## src/rtl/shift_add_mult_if.sv

```systemverilog
// shift_add_mult_if: start/operand request and result bundle for the shift-and-add multiplier
interface shift_add_mult_if #(parameter int N = 8);
  logic start;
  logic [N-1:0] a;
  logic [N-1:0] b;
  logic in_ready;
  logic busy;
  logic done;
  logic [2*N-1:0] product;
  modport master(output start, a, b, input in_ready, busy, done, product);
  modport slave(input start, a, b, output in_ready, busy, done, product);
endinterface

```

## src/rtl/shift_add_mult.sv

```systemverilog
// shift_add_mult: sequential unsigned NxN multiplier, one multiplier bit per clock through a shared CLAD
module clad #(parameter int N = 8) (
  input  logic [N-1:0] a,
  input  logic [N-1:0] b,
  input  logic         cin,
  output logic [N-1:0] sum,
  output logic         cout
);
  logic [N:0] c;
  // carry chain from per-bit generate/propagate terms
  always_comb begin
    c[0] = cin;
    for (int i = 0; i < N; i++) c[i+1] = (a[i] & b[i]) | ((a[i] ^ b[i]) & c[i]);
  end
  assign sum  = a ^ b ^ c[N-1:0];
  assign cout = c[N];
endmodule

module shift_add_mult #(parameter int N = 8) (
  input logic clk,
  input logic rst_n,
  shift_add_mult_if.slave bus
);
  localparam int CW = $clog2(N + 1);
  typedef enum logic [1:0] {IDLE, RUN, DONE} state_t;
  state_t state;
  logic [N-1:0] mcand, acc_hi, q, sum, nxt_hi, nxt_q;
  logic [CW-1:0] cnt;
  logic [2*N-1:0] product;
  logic cout, done, last;
  clad #(.N(N)) u_clad (.a(acc_hi), .b(mcand), .cin(1'b0), .sum(sum), .cout(cout));
  // next partial product: add mcand when the current multiplier bit is set, then shift right by one
  always_comb begin
    nxt_hi = q[0] ? {cout, sum[N-1:1]} : {1'b0, acc_hi[N-1:1]};
    nxt_q  = {q[0] ? sum[0] : acc_hi[0], q[N-1:1]};
    last   = cnt == CW'(N - 1);
  end
  // IDLE/RUN/DONE sequencer with registered product and done pulse
  always_ff @(posedge clk or negedge rst_n) begin
    if (!rst_n) begin
      state   <= IDLE;
      mcand   <= '0;
      acc_hi  <= '0;
      q       <= '0;
      cnt     <= '0;
      product <= '0;
      done    <= 1'b0;
    end else begin
      done <= state == RUN && last;
      case (state)
        IDLE: if (bus.start) begin
          state  <= RUN;
          mcand  <= bus.a;
          acc_hi <= '0;
          q      <= bus.b;
          cnt    <= '0;
        end
        RUN: begin
          acc_hi <= nxt_hi;
          q      <= nxt_q;
          cnt    <= cnt + CW'(1);
          if (last) begin
            state   <= DONE;
            product <= {nxt_hi, nxt_q};
          end
        end
        default: state <= IDLE;
      endcase
    end
  end
  assign bus.in_ready = state == IDLE;
  assign bus.busy     = state != IDLE;
  assign bus.done     = done;
  assign bus.product  = product;
endmodule

```

## src/flat_wrapper.sv

```systemverilog
// flat-port wrapper written by rule: the top's interface ports become plain ports
module shift_add_mult_flat 
#(parameter int N = 8)
  (clk, rst_n, bus_start, bus_a, bus_b, bus_in_ready, bus_busy, bus_done, bus_product);
  shift_add_mult_if #(.N(N)) bus_i ();
  input logic clk;
  input logic rst_n;
  input wire logic [$bits(bus_i.start)-1:0] bus_start;
  input wire logic [$bits(bus_i.a)-1:0] bus_a;
  input wire logic [$bits(bus_i.b)-1:0] bus_b;
  output wire logic [$bits(bus_i.in_ready)-1:0] bus_in_ready;
  output wire logic [$bits(bus_i.busy)-1:0] bus_busy;
  output wire logic [$bits(bus_i.done)-1:0] bus_done;
  output wire logic [$bits(bus_i.product)-1:0] bus_product;
  assign bus_i.start = bus_start;
  assign bus_i.a = bus_a;
  assign bus_i.b = bus_b;
  assign bus_in_ready = bus_i.in_ready;
  assign bus_busy = bus_i.busy;
  assign bus_done = bus_i.done;
  assign bus_product = bus_i.product;
  shift_add_mult #(.N(N)) u_core (.clk(clk), .rst_n(rst_n), .bus(bus_i));
endmodule
```

## config.mk

```make
export PLATFORM = asap7
export DESIGN_NAME = shift_add_mult_flat
export DESIGN_NICKNAME = d
export VERILOG_FILES = /design/src/rtl/shift_add_mult_if.sv /design/src/rtl/shift_add_mult.sv /design/src/flat_wrapper.sv
export SDC_FILE = /design/constraint.sdc
export NUM_CORES = 1
export LEC_CHECK = 0
export BUFFER_PORTS_ARGS = -buffer_cell BUFx3_ASAP7_75t_R
export CORE_MARGIN = 3
export CORE_UTILIZATION = 50
export CORNER = TC
export CTS_CLUSTER_SIZE = 24
export DETAILED_ROUTE_END_ITERATION = 8
export PLACE_DENSITY = 0.71
export SLEW_MARGIN = 20
export SYNTH_ARGS = -nofsm -noshare
export SYNTH_HDL_FRONTEND = slang
export SYNTH_SLANG_ARGS = --single-unit
```

## constraint.sdc

```tcl
# times in ps, capacitances in fF
create_clock -name clk -period 550 [get_ports clk]
set_input_delay 27.5 -clock clk [delete_from_list [all_inputs] [get_ports clk]]
set_output_delay 27.5 -clock clk [all_outputs]
set_load 2 [all_outputs]
```

=== Word level (Yosys, flattened, before mapping) ===
Cells that the tools add are included.

* Bitwise gates (word level): 31
* Divide/modulo/power cells: 0
* Eq/ne operators: 4
* Shifts and indexed selects: 0
* $add $sub $neg: 1
* Mux-type cells: 11
* Multiply operators: 0
* Magnitude comparators: 0
* Reduce and logical (&&, ||, !) cells: 8

{| class="wikitable"
|+ Operators with widths
! operator !! number
|-
| $pmux W8 S2 || 2
|-
| $mux W8 || 3
|-
| $xor A8 B8 Y8 || 2
|-
| $and A1 B1 Y1 || 15
|-
| $pmux W4 S2 || 1
|-
| $reduce_and A2 Y1 || 4
|-
| $or A1 B1 Y1 || 7
|-
| $xor A1 B1 Y1 || 7
|-
| $add A4 B1 Y4 const B || 1
|-
| $eq A4 B3 Y1 const B || 1
|-
| $mux W2 || 2
|-
| $mux W4 || 1
|-
| $pmux W2 S2 || 1
|-
| $reduce_bool A2 Y1 || 2
|-
| $eq A2 B1 Y1 const B || 1
|-
| $logic_not A2 Y1 || 1
|-
| $ne A2 B1 Y1 const B || 1
|-
| $ne A2 B2 Y1 const B || 1
|-
| $logic_and A1 B1 Y1 || 1
|-
| $mux W1 || 1
|}

* Input bits: 19
* Output and inout bits: 19
* Latch bits: 0
* Register bits: 47
* Memories: 0
* Bits in writable memories: 0
* ROM bits: 0

=== Logic depth before layout (Yosys ltp) ===
Gate-level depths: netlist (run 1).

* Word-level depth: 17
* Depth in mapped cells: 17
* Gate-level depth less buffers: 17

=== Cells and area by module ===
A second synthesis (run 1) with hierarchy kept.

* Cells, all modules: 257
* Area, all modules: 36.275 sq um

{| class="wikitable"
|+ Modules (own cells, without submodules)
! module !! seq. area each (sq um) !! instances !! cells an instance !! area an instance (sq um)
|-
| shift_add_mult || 17.817 || 1 || 233 || 33.476
|-
| clad || 0.000 || 1 || 24 || 2.799
|}

=== Worst setup path after synthesis (run 1) ===
Ideal clock, no wire load.

* Kind: register to register
* Start: register u_core.mcand[0]
* End: register u_core.product[14] (netlist: u_core.bus.product[14])
* Library setup time: 19.1 ps
* Cell stages (with the launch flop): 18
* Setup slack: 113.1 ps
* Arrival time: 417.9 ps
* Required time: 530.9 ps
* Path buffers: 0
* Cells stage by stage: DFFASRHQNx1 -> NOR2x1 -> FAx1 -> INVx1 -> FAx1 -> INVx1 -> FAx1 -> INVx1 -> FAx1 -> INVx1 -> FAx1 -> INVx1 -> FAx1 -> INVx1 -> FAx1 -> AO21x1 -> NOR2x1 -> AO21x1

* Word-level cells in the longest chain between the ends: 15

{| class="wikitable"
|+ Ends and longest elaborated chain
! item !! RTL line !! source
|-
| start: declaration || shift_add_mult.sv:27 || <nowiki>logic [N-1:0] mcand, acc_hi, q, sum, nxt_hi, nxt_q;</nowiki>
|-
| start signal: assignment || shift_add_mult.sv:53 || <nowiki>mcand <= bus.a;</nowiki>
|-
| $and A1 B1 Y1 (2 in series) || shift_add_mult.sv:13 || <nowiki>for (int i = 0; i < N; i++) c[i+1] = (a[i] & b[i]) | ((a[i] ^ b[i]) & c[i]);</nowiki>
|-
| $or A1 B1 Y1 || shift_add_mult.sv:13 ||
|-
| $and A1 B1 Y1 || shift_add_mult.sv:13 ||
|-
| $or A1 B1 Y1 || shift_add_mult.sv:13 ||
|-
| $and A1 B1 Y1 || shift_add_mult.sv:13 ||
|-
| $or A1 B1 Y1 || shift_add_mult.sv:13 ||
|-
| $and A1 B1 Y1 || shift_add_mult.sv:13 ||
|-
| $or A1 B1 Y1 || shift_add_mult.sv:13 ||
|-
| $and A1 B1 Y1 || shift_add_mult.sv:13 ||
|-
| $or A1 B1 Y1 || shift_add_mult.sv:13 ||
|-
| $and A1 B1 Y1 || shift_add_mult.sv:13 ||
|-
| $or A1 B1 Y1 || shift_add_mult.sv:13 ||
|-
| $xor A8 B8 Y8 || shift_add_mult.sv:15 || <nowiki>assign sum = a ^ b ^ c[N-1:0];</nowiki>
|-
| $mux W8 || shift_add_mult.sv:34 || <nowiki>nxt_hi = q[0] ? {cout, sum[N-1:1]} : {1'b0, acc_hi[N-1:1]};</nowiki>
|-
| end signal: assignment || shift_add_mult.sv:64 || <nowiki>product <= {nxt_hi, nxt_q};</nowiki>
|-
| end: declaration || shift_add_mult.sv:29 || <nowiki>logic [2*N-1:0] product;</nowiki>
|}

No other way between the ends.
A chain may end at the register's enable or synchronous reset.

=== Worst setup path in the final report (run 1) ===
Same ends and word-level chain as after synthesis.

==> results of run 1 <==
==> through the flow <==
stage	cells	cell area, um2
6_report	397	42.8
5_1_grt	397	42.8
4_1_cts	395	42.7
3_5_place_dp	370	40.7
3_3_place_gp	370	40.7
2_1_floorplan	283	37.0
==> Yosys cell counts (all sizes together) <==
cell,count,area share (%)
XNOR2,1,0.46
INV,54,6.9
OR4,1,0.33
OAI22,7,2.9
OR2,1,0.25
AND3,3,0.75
AO32,1,0.33
NAND2,3,0.75
AO221,1,0.42
OAI21,3,1.0
AOI21,14,4.7
OR3,11,2.8
AO21,26,6.5
TIEHI,1,0.13
AND2,17,5.1
FA,7,4.1
OA21,3,0.88
BUF,10,3.5
AO22,1,0.38
NOR2,17,4.3
DFFASRHQN,47,51
OA211,8,2.7
==> power by group <==
group | internal, mW | switching [mW]
combinational | 0.160 | 0.154
sequential | 0.171 | 0.0455
clock | 0.0204 | 0.0311
==> cell type report <==
type	count	area (um2)	share of cell area, %
flip-flops and latches	47	17.8	41.6
multi-input cells	125	13.5	31.4
repair buffers	56	4.62	10.8
inverters	54	2.42	5.65
tie cells	47	2.06	4.80
well taps	60	1.75	4.08
clock buffers	8	0.714	1.67
==> metal layers <==
metal  wire [um]  GRT usage [%]
M6             0              0
M3           291           6.92
M5            44           1.97
M2           256           8.89
M7             0              0
M4            58           1.38
==> registers in the layout, indices dropped and copies added (netlist names) <==
signal,count
u_core.bus.product,16
u_core.acc_hi,8
u_core.mcand,8
u_core.q,8
u_core.cnt,4
u_core.state,2
u_core.bus.done,1
==> worst max-delay path by stage <==
stage	start	end	slack (ps)
global route	u_core.mcand[0]$_DFFE_PN0P_	u_core.bus.product[14]$_DFFE_PN0P_	58
floorplan	u_core.mcand[0]$_DFFE_PN0P_	u_core.bus.product[14]$_DFFE_PN0P_	113
global placement	u_core.mcand[0]$_DFFE_PN0P_	u_core.bus.product[14]$_DFFE_PN0P_	99
CTS	u_core.mcand[0]$_DFFE_PN0P_	u_core.bus.product[14]$_DFFE_PN0P_	77
finish	u_core.mcand[0]$_DFFE_PN0P_	u_core.bus.product[14]$_DFFE_PN0P_	79
detailed placement	u_core.mcand[0]$_DFFE_PN0P_	u_core.bus.product[14]$_DFFE_PN0P_	86
==> critical path, delay by kind of cell (launching register included) <==
kind / cells / cell delay (ps)
adders and majority gates: 7 / 185
buffers and inverters: 6 / 104
DFF: 1 / 78
AOI/OAI and AO/OA: 2 / 49
and+or+nand+nor: 2 / 36
==> timing repair <==
| action | in CTS | in global routing |
|---|---|---|
| setup buffers | 0 | 0 |
| hold buffers | 17 | 2 |
| hold endpoints to repair | 55 | 2 |
==> cell families (layout without fill, tap and decap cells) <==
family | after synthesis | count (layout) | share of synthesized area, %
buffers and inverters | 64 | 118 | 10.4
adder cells (fa/ha/maj) | 7 | 7 | 4.09
AO/OA/AOI/OAI | 64 | 64 | 19.8
flip-flops | 47 | 47 | 51.0
AND/OR/NAND/NOR | 53 | 53 | 14.2
XOR/XNOR | 1 | 1 | 0.459
other | 1 | 47 | 0.125
==> metrics.log, run 1 <==
[metrics] outcome: complete, no violations
[metrics] class of the most critical setup path: reg2reg
[metrics] number of filler instances in the final layout: 376
[metrics] remaining global-route overflow: 0
[metrics] detailed-routing iteration count for the pre-antenna-repair pass: 3
[metrics] PD cells: 13600 mW/mm2
[metrics] Synth Instances: 237
[metrics] #FFs+latches synth: 47
[metrics] count of endpoints failing setup in the final report: 0
[metrics] share of the cycle needed by the critical path after routing: 85.6%
[metrics] number of antenna-violating nets in the routed design: 0
[metrics] type of element capturing the critical path: flop
[metrics] Area growth syn-to-layout: 22.5%
[metrics] Fin Clk Skew: 6.67 ps
[metrics] leading cell types in the layout, fill and taps excluded: 52 x INVx1_ASAP7_75t_R, 47 x DFFASRHQNx1_ASAP7_75t_R, 47 x TIEHIx1_ASAP7_75t_R
[metrics] TritonCTS clock tree: built
[metrics] Final WS setup: 79.1 ps
[metrics] reg-to-reg setup timing slack: 79 ps
[metrics] cell area after synthesis: 35.0 um2
[metrics] hold crit path type: in2async
[metrics] wire length of the first global-routing pass: 1070 um
[metrics] H-tree depth reported by CTS: 2
[metrics] count of endpoints failing hold in the final timing report: 0
[metrics] DRC: 0
[metrics] dominant cell type by count on the critical path: FAx1_ASAP7_75t_R
[metrics] latest clock arrival within the worst-skew pair: 56 ps
[metrics] Yosys warning total: 1
[metrics] via count of the first global-routing pass: 2181
[metrics] vias per inst: 5.91
[metrics] clock buffer count from CTS: 5
[metrics] Std-Cell Rows: 30
[metrics] leakage power total: 26.1 nW
[metrics] Max-cap violations: 0
[metrics] drt initial violations: 85
[metrics] maximum number of pins on one net before global-route repair: 48
[metrics] detailed-route via count: 2345
[metrics] Resized cells post-CTS: 0
[metrics] fraction of layout cells with a size suffix above 1: 28.8%
[metrics] worst slew slack as a fraction of its limit: 56.3%
[metrics] crit path launch type: flop
[metrics] number of buffers on the longest clock path: 2
[metrics] setup repair after global routing missed its margin: no
[metrics] slew of the pin with the lowest slew margin: 140 ps
[metrics] count of boundary I/O pins: 38
[metrics] die area: 206 um2
[metrics] Critical R2R Capture: u_core.bus.product[14]$_DFFE_PN0P_
[metrics] max-slew violation total from the final report: 0
[metrics] core area: 67.4 um2
[metrics] share of the yosys chip area belonging to registers: 51.0%
[metrics] global placement routability congestion: 0.523
[metrics] list of cells traversed by the critical path: NOR2x1 > FAx1 > INVx1 > FAx1 > INVx1 > FAx1 > INVx1 > FAx1 > INVx1 > FAx1 > INVx1 > FAx1 > INVx1 > FAx1 > AO21x1 > NOR2x1 > AO21x1
[metrics] origin of the critical flop-to-flop path: u_core.mcand[0]$_DFFE_PN0P_
[metrics] Final Critical Period: 471 ps
[metrics] Crit Path Max Fanout: 3
[metrics] endpoint arrival time on the critical path: 509 ps
[metrics] Fin Hold WS: 1.29 ps
[metrics] Port Buf Inserts: 37
[metrics] starting density of the core: 51.9%
[metrics] commonest non-fill, non-tap cell in the layout: INVx1_ASAP7_75t_R
[metrics] core utilization of the finished layout: 63.6%
[metrics] root buffer cell: BUFx2_ASAP7_75t_R
[metrics] data required time of the critical path: 588 ps
[metrics] Max Clock Freq: 2120 MHz
[metrics] CTS clock-pin slew for the worst setup and hold paths: 43 ps
[metrics] Detailed Place HPWL: 488 um
[metrics] Total Negative Setup Slacks: 0 ps
[metrics] Die X-Extent: 14.4 um
[metrics] average wire length per cell after detail routing: 1.64 um
[metrics] count of nets after finishing: 362
[metrics] logic depth of the worst register-to-register path: 17
[metrics] standard cell with the maximum stage delay on the critical path: DFFASRHQNx1_ASAP7_75t_R
[metrics] mean instance size in the synthesized netlist: 0.148 um2
[metrics] worst slack at placement: 85.9 ps
[metrics] gr usage total: 3.91%
[metrics] worst-case vdd ir drop: 0.00278 V
[metrics] post-layout total power: 0.583 mW
[metrics] total length of routed wires: 651 um
[metrics] sink count of the clock tree: 47
[metrics] count of inserted antenna diode cells: 0
[metrics] vertical die dimension: 14.4 um
[metrics] Synth cell types: 27
[metrics] Worst path max stage delay: 78 ps
(Power assumes the default switching activity.)
==> run 2, diff against run 1 <==
- ABC_AREA: not set -> 1
- CTS_BUF_LIST: not set -> BUFx4_ASAP7_75t_R BUFx8_ASAP7_75t_R
- PLACE_DENSITY: 0.71 -> 0.75
==> run 2 against run 1 <==
Effect of this change: first-iteration DRC count up 47%; hold slack better by 0.86 ps; final cell count up 0.50%; die area up 1.8%; critical path depth down 1; area after synthesis up 3.1%; critical endpoint is now u_core.acc_hi[6]$_DFFE_PN0P_; largest cell class unchanged.
==> metrics.log, run 2 <==
[metrics] proportion of register bits with asynchronous set or reset after synthesis: 100% (unchanged)
[metrics] #FFs+latches synth: 47 (unchanged)
[metrics] worst slew slack as a fraction of its limit: 32.4% (-24 points)
[metrics] drt initial violations: 125 (+47%)
[metrics] DRC: 0 (unchanged)
[metrics] count of boundary I/O pins: 38 (unchanged)
[metrics] CTS clock-pin slew for the worst setup and hold paths: 26 ps (-16 ps)
[metrics] slew of the pin with the lowest slew margin: 216 ps (+76.6 ps)
[metrics] Final Critical Period: 452 ps (-19.3 ps)
[metrics] share of the yosys chip area belonging to registers: 49.4% (-1.5 points)
[metrics] number of antenna-violating nets in the routed design: 0 (unchanged)
[metrics] standard cell with the maximum stage delay on the critical path: DFFASRHQNx1_ASAP7_75t_R
[metrics] dominant cell type by count on the critical path: FAx1_ASAP7_75t_R
[metrics] total length of routed wires: 662 um (+1.7%)
[metrics] filler-free cell count of the finished design: 399 (+0.50%)
[metrics] Crit Path Max Fanout: 3 (unchanged)
[metrics] wire length of the first global-routing pass: 1090 um (+2.4%)
[metrics] type of element capturing the critical path: flop
[metrics] max-slew violation total from the final report: 0 (unchanged)
[metrics] Synth Instances: 241 (+1.7%)
[metrics] core area: 68.2 um2 (+1.3%)
[metrics] leakage power total: 26.3 nW (+0.81%)
[metrics] latest clock arrival within the worst-skew pair: 58 ps (+2 ps)
[metrics] detailed-route via count: 2295 (-2.1%)
[metrics] H-tree depth reported by CTS: 2 (unchanged)
[metrics] wire length on M4: 60 um (+3.4%)
[metrics] number of buffers on the longest clock path: 2 (unchanged)
[metrics] routed wl M3: 313 um (+7.6%)
[metrics] Fin Clk Skew: 4.08 ps (-2.59 ps)
[metrics] worst-case vdd ir drop: 0.00338 V (+22%)
[metrics] main area contributors after synthesis: DFFASRHQNx1_ASAP7_75t_R 49%, OAI21x1_ASAP7_75t_R 13%, INVx1_ASAP7_75t_R 5.8%
[metrics] M2 wire length: 248 um (-3.1%)
[metrics] largest register by flop count: u_core.bus.product
[metrics] via count of the first global-routing pass: 2280 (+4.5%)
[metrics] vias per inst: 5.75 (-2.6%)
[metrics] Worst path max stage delay: 73 ps (-5 ps)
[metrics] clock buffer count from CTS: 5 (unchanged)
[metrics] detailed-routing iteration count for the pre-antenna-repair pass: 2 (-1)
[metrics] number of filler instances in the final layout: 378 (+0.53%)
[metrics] average wire length per cell after detail routing: 1.66 um (+1.2%)
[metrics] commonest non-fill, non-tap cell in the layout: INVx1_ASAP7_75t_R
[metrics] Synth cell types: 26 (-3.7%)
[metrics] Total Negative Setup Slacks: 0 ps (unchanged)
[metrics] die area: 210 um2 (+1.8%)
[metrics] outcome: complete, no violations
[metrics] count of inserted antenna diode cells: 0 (unchanged)
[metrics] count of nets after finishing: 364 (+0.55%)
[metrics] gr usage total: 3.94% (+0.036 points)
[metrics] setup repair after global routing missed its margin: no
[metrics] data required time of the critical path: 586 ps (-2 ps)
[metrics] count of endpoints failing setup in the final report: 0 (unchanged)
[metrics] leading cell types in the layout, fill and taps excluded: 48 x INVx1_ASAP7_75t_R, 47 x DFFASRHQNx1_ASAP7_75t_R, 47 x TIEHIx1_ASAP7_75t_R
[metrics] share of the cycle needed by the critical path after routing: 82.1% (-3.5 points)
[metrics] buffer count from post-CTS setup fixing: 0 (unchanged)
[metrics] Detailed Place HPWL: 489 um (+0.23%)
[metrics] Yosys top cell by area: DFFASRHQNx1_ASAP7_75t_R
[metrics] reg-to-reg setup timing slack: 98 ps (+19 ps)
[metrics] Area growth syn-to-layout: 22.0%
[metrics] root buffer cell: BUFx4_ASAP7_75t_R
[metrics] Std-Cell Rows: 30 (unchanged)
[metrics] sink count of the clock tree: 47 (unchanged)
[metrics] global placement routability congestion: 0.518 (-0.98%)
[metrics] endpoint arrival time on the critical path: 488 ps (-22 ps)
[metrics] Max-cap violations: 0 (unchanged)
[metrics] vertical die dimension: 14.5 um (+0.89%)
[metrics] family of cells with the greatest summed delay on the critical path: adder cells
[metrics] list of cells traversed by the critical path: NOR2x1 > FAx1 > INVx1 > FAx1 > INVx1 > FAx1 > INVx1 > FAx1 > INVx1 > FAx1 > INVx1 > FAx1 > INVx1 > FAx1 > AO21x1 > OAI22x1
[metrics] Yosys warning total: 1 (unchanged)
[metrics] flip-flop count of the largest register, all copies and words added: 16 (unchanged)
[metrics] Port Buf Inserts: 37 (unchanged)
[metrics] PD cells: 13100 mW/mm2 (-3.6%)
[metrics] maximum number of pins on one net before global-route repair: 48 (unchanged)
[metrics] Max Clock Freq: 2210 MHz (+4.3%)
[metrics] Die X-Extent: 14.5 um (+0.89%)
[metrics] most instantiated flip-flop cell in the synthesis netlist: DFFASRHQNx1_ASAP7_75t_R
[metrics] Placed Cells incl. Taps: 373 (+0.81%)
[metrics] remaining global-route overflow: 0 (unchanged)
[metrics] class of the most critical setup path: reg2reg
[metrics] Synth top area share: 49.4% (-1.5 points)
[metrics] starting density of the core: 52.8% (+0.92 points)
[metrics] fraction of layout cells with a size suffix above 1: 24.5% (-4.3 points)
[metrics] mean instance size in the synthesized netlist: 0.150 um2 (+1.4%)
[metrics] Synth top cells by count: 48 x INVx1_ASAP7_75t_R, 47 x DFFASRHQNx1_ASAP7_75t_R, 39 x OAI21x1_ASAP7_75t_R
[metrics] leading cell type by number of instances after synthesis: INVx1_ASAP7_75t_R
[metrics] crit path launch type: flop
[metrics] cell area after synthesis: 36.0 um2 (+3.1%)
[metrics] sum of buffers and inverters on the critical path: 6 (unchanged)
[metrics] TritonCTS clock tree: built
[metrics] count of endpoints failing hold in the final timing report: 0 (unchanged)
[metrics] hold crit path type: in2async
-- run 2: worst register-to-register path: cells and delay by family (launching register included) --
kind,cells,stage delay (ps)
AO/OA/AOI/OAI,2,45
adder cells (fa/ha/maj),7,184
buffers and inverters,6,105
flip-flops,1,73
AND/OR/NAND/NOR,1,24
-- run 2: path summary, 6_finish.rpt --
path                                             start                                  to  depth (start not counted)
max in group asynchronous                        rst_n             u_core.q[2]$_DFFE_PN0P_                          2
min                                              rst_n  u_core.bus.product[12]$_DFFE_PN0P_                          2
max reg2reg                u_core.mcand[0]$_DFFE_PN0P_        u_core.acc_hi[6]$_DFFE_PN0P_                         16
min in group clk                              bus_b[4]             u_core.q[4]$_DFFE_PN0P_                          4
max                        u_core.mcand[0]$_DFFE_PN0P_        u_core.acc_hi[6]$_DFFE_PN0P_                         16
min reg2reg                    u_core.q[5]$_DFFE_PN0P_   u_core.bus.product[4]$_DFFE_PN0P_                          1
-- run 2: cells by family (layout without fill, tap and decap cells) --
logic type	Yosys count	count (layout)	share of synthesized area [%]
flops	47	47	49.4
other cells	1	47	0.121
simple gates	44	44	11.8
fa+ha+maj	7	7	3.96
compound gates	77	77	24.3
xor+xnor	1	1	0.445
buf+inv	64	116	9.95
-- run 2: layer usage --
metal / GRT usage (%) / share of wire, % / up-vias
M2: 8.63 / 37 / 1283
M5: 1.69 / 5.9 / 0
M1: - / - / 882
M3: 7.35 / 47 / 105
M4: 1.63 / 9.1 / 25
M6: 0 / 0 / 0
M7: 0 / 0 / -
-- run 2: through the flow --
stage                     power, mW  setup WS [ps]  utilization [%]  hold WS, ps  cell area, um2
after detailed placement      0.526            102             61.4         51.0            41.9
final                         0.576           98.4             64.4         2.15            44.0
after CTS                     0.580           98.1             64.3         1.49            43.9
after floorplan               0.475            119                -         6.34            38.1
after global routing          0.602           73.5             64.4        0.545            44.0
after global placement        0.520            112             61.4         50.7            41.9
-- run 2: report_power, final --
group	total, mW	switching [mW]	internal, mW
Combinational	0.318	0.185	0.133
Sequential	0.205	0.0395	0.166
Clock	0.0535	0.0322	0.0213
Total	0.576	0.257	0.319
-- run 2: area by class of cell --
type	instances	area [um2]	area share, %
sequential	47	17.8	40.5
multi-input combinational	129	14.6	33.2
timing repair buffer	56	4.64	10.5
inverter	52	2.35	5.34
tie	47	2.06	4.68
tap	60	1.75	3.98
clock buffer	6	0.612	1.39
clock inverter	2	0.146	0.332
-- run 2: timing repair --
item	in CTS	in global routing
resized for setup	0	0
hold buffers	17	1
hold endpoints to repair	63	1
==> run 3, diff against run 2 <==
- PLACE_DENSITY: 0.75 -> 0.78
- clock period: 550 -> 400 ps (I/O delays scaled with it)
==> run 3 against run 2 <==
Effect of this change: the flow now finishes with violations (negative setup slack); non-clock buffer count up 23; setup slack worse by 130 ps; critical endpoint unchanged; via count up 1.5%; critical path type unchanged; largest power group unchanged; die area unchanged.
==> metrics.log, run 3 (synthesis gave the netlist of run 2 again) <==
[metrics] share of the cycle needed by the critical path after routing: 109% (+27 points)
[metrics] Final WS setup: -34.6 ps (-133 ps)
[metrics] switch share: 43.6% (-0.96 points)
[metrics] data required time of the critical path: 437 ps (-149 ps)
[metrics] Internal Dissipation: 0.452 mW (+42%)
[metrics] number of buffers on the longest clock path: 2 (unchanged)
[metrics] remaining global-route overflow: 0 (unchanged)
[metrics] class of the most critical setup path: reg2reg
[metrics] leakage power total: 28.3 nW (+7.2%)
[metrics] Max Clock Freq: 2300 MHz (+3.9%)
[metrics] Resized cells post-CTS: 0 (unchanged)
[metrics] core area: 68.2 um2 (unchanged)
[metrics] Die X-Extent: 14.5 um (unchanged)
[metrics] max-slew violation total from the final report: 0 (unchanged)
[metrics] clock network fraction of total power: 9.0% (-0.3 points)
[metrics] wire length of the first global-routing pass: 1090 um (-0.64%)
[metrics] vias per inst: 5.53 (-3.8%)
[metrics] routed wl M3: 291 um (-7.0%)
[metrics] core utilization of the finished layout: 67.1% (+2.6 points)
[metrics] maximum number of pins on one net before global-route repair: 30 (-38%)
[metrics] latest clock arrival within the worst-skew pair: 57 ps (about the same)
[metrics] hold crit path type: in2async
[metrics] die area: 210 um2 (unchanged)
[metrics] DRC: 0 (unchanged)
[metrics] total length of routed wires: 647 um (-2.3%)
[metrics] count of nets after finishing: 387 (+6.3%)
[metrics] worst-case vdd ir drop: 0.00427 V (+26%)
[metrics] PD cells: 17500 mW/mm2 (+34%)
[metrics] wire length on M4: 58 um (-3.3%)
[metrics] leading cell types in the layout, fill and taps excluded: 48 x INVx1_ASAP7_75t_R, 47 x DFFASRHQNx1_ASAP7_75t_R, 47 x TIEHIx1_ASAP7_75t_R
[metrics] failing checks: negative setup slack
[metrics] post-layout total power: 0.802 mW (+39%)
[metrics] Std-Cell Rows: 30 (unchanged)
[metrics] reg-to-reg setup timing slack: -35 ps (-133 ps)
[metrics] detailed-routing iteration count for the pre-antenna-repair pass: 4 (+2)
[metrics] filler-free cell count of the finished design: 421 (+5.5%)
[metrics] largest register by flop count: u_core.bus.product
[metrics] count of endpoints failing hold in the final timing report: 0 (unchanged)
[metrics] vertical die dimension: 14.5 um (unchanged)
[metrics] Max-cap violations: 0 (unchanged)
[metrics] standard cell with the maximum stage delay on the critical path: DFFASRHQNx1_ASAP7_75t_R
[metrics] Fin Clk Skew: 3.71 ps (-0.367 ps)
[metrics] TritonCTS clock tree: built
[metrics] sink count of the clock tree: 47 (unchanged)
[metrics] count of endpoints failing setup in the final report: 4 (+4)
[metrics] Detailed Place HPWL: 483 um (-1.2%)
[metrics] M2 wire length: 246 um (-0.81%)
[metrics] count of boundary I/O pins: 38 (unchanged)
[metrics] switching power of the nets: 0.350 mW (+36%)
[metrics] detailed-route via count: 2330 (+1.5%)
[metrics] endpoint arrival time on the critical path: 471 ps (-16 ps)
[metrics] Port Buf Inserts: 37 (unchanged)
[metrics] number of antenna-violating nets in the routed design: 0 (unchanged)
[metrics] flip-flop count of the largest register, all copies and words added: 16 (unchanged)
[metrics] Crit Path Max Fanout: 2 (-1)
[metrics] Final Critical Period: 435 ps (-17.0 ps)
[metrics] crit path launch type: flop
[metrics] gr usage total: 3.95% (+0.0062 points)
[metrics] count of inserted antenna diode cells: 0 (unchanged)
[metrics] root buffer cell: BUFx4_ASAP7_75t_R
[metrics] Placed Cells incl. Taps: 378 (+1.3%)
[metrics] list of cells traversed by the critical path: NOR2x1 > FAx1 > INVx1 > FAx1 > INVx1 > FAx1 > INVx1 > FAx1 > INVx1 > FAx1 > INVx1 > FAx1 > INVx1 > FAx1 > AO21x1 > OAI22x1
[metrics] dominant cell type by count on the critical path: FAx1_ASAP7_75t_R
[metrics] Comb power frac: 56.2% (+1.1 points)
[metrics] Area growth syn-to-layout: 26.9%
[metrics] outcome: complete, but fails checks
[metrics] drt initial violations: 55 (-56%)
[metrics] starting density of the core: 52.8% (unchanged)
[metrics] clock buffer count from CTS: 5 (unchanged)
[metrics] fraction of layout cells with a size suffix above 1: 29.1% (+4.6 points)
[metrics] buffer count from post-CTS setup fixing: 0 (unchanged)
[metrics] average wire length per cell after detail routing: 1.54 um (-7.4%)
[metrics] H-tree depth reported by CTS: 2 (unchanged)
[metrics] setup repair after global routing missed its margin: yes
[metrics] CTS clock-pin slew for the worst setup and hold paths: 25 ps (about the same)
[metrics] register share of total power: 34.7% (-0.9 points)
[metrics] commonest non-fill, non-tap cell in the layout: INVx1_ASAP7_75t_R
[metrics] slew of the pin with the lowest slew margin: 197 ps (-19.2 ps)
[metrics] worst slew slack as a fraction of its limit: 38.4% (+6.0 points)
[metrics] Worst path max stage delay: 64 ps (-9 ps)
[metrics] global placement routability congestion: 0.520 (+0.33%)
[metrics] via count of the first global-routing pass: 2241 (-1.7%)
[metrics] type of element capturing the critical path: flop
[run 3: area by class of cell]
cell class              instances  area, um2
tie cells                      47       2.06
multi-input cells             129       14.6
clock buffers                   6      0.685
repair buffers                 79       6.44
clock inverters                 1     0.0583
flip-flops and latches         47       17.8
well taps                      60       1.75
inverters                      52       2.35
fillers                       375       22.5
[run 3: critical path: cells and delay by family, from the launching register on]
kind | cells | cell delay [ps]
compound gates | 2 | 45
fa+ha+maj | 7 | 180
buf+inv | 6 | 104
simple gates | 1 | 20
flops | 1 | 64
[run 3: per-layer routing]
metal	vias up	part of all wire (%)	global-route usage [%]
M7	-	0	0
M4	27	9.0	1.48
M1	927	-	-
M2	1275	38	8.73
M3	101	45	6.84
M6	0	0	0
M5	0	7.9	2.45
[run 3: path summary, 6_finish.rpt]
path,end,cells past startpoint,start
max,u_core.acc_hi[6]$_DFFE_PN0P_,16,u_core.mcand[0]$_DFFE_PN0P_
min,u_core.acc_hi[2]$_DFFE_PN0P_,4,rst_n
max reg2reg,u_core.acc_hi[6]$_DFFE_PN0P_,16,u_core.mcand[0]$_DFFE_PN0P_
min reg2reg,u_core.bus.product[4]$_DFFE_PN0P_,1,u_core.q[5]$_DFFE_PN0P_
max in group asynchronous,u_core.q[4]$_DFFE_PN0P_,5,rst_n
min in group clk,u_core.mcand[7]$_DFFE_PN0P_,4,bus_a[7]
[run 3: stage by stage]
step                hold slack [ps]  worst slack, ps  setup TNS [ps]  area, um2
floorplan                     -1.16            -30.8           -60.2       38.1
global placement               43.2            -24.9           -48.5       42.4
detailed placement             43.5            -32.2           -65.1       42.4
CTS                         0.00131            -34.2           -77.5       45.6
global route                   10.2            -66.7            -236       45.8
finish                         8.98            -34.6           -78.1       45.8
[run 3: repair_timing]
action | 4_1_cts | 5_1_grt
setup endpoints to repair | 4 | 6
hold endpoints to repair | 63 | 2
hold buffers | 34 | 2
pin swaps | 0 | 0
[run 3: power groups by stage]
| stage | Combinational, mW | Clock, mW | Sequential (mW) |
|---|---|---|---|
| after global placement | 0.443 | 0 | 0.282 |
| final | 0.451 | 0.0725 | 0.279 |
| after CTS | 0.455 | 0.0739 | 0.279 |
| after floorplan | 0.379 | 0 | 0.274 |
| after global routing | 0.480 | 0.0777 | 0.284 |
| after detailed placement | 0.449 | 0 | 0.283 |
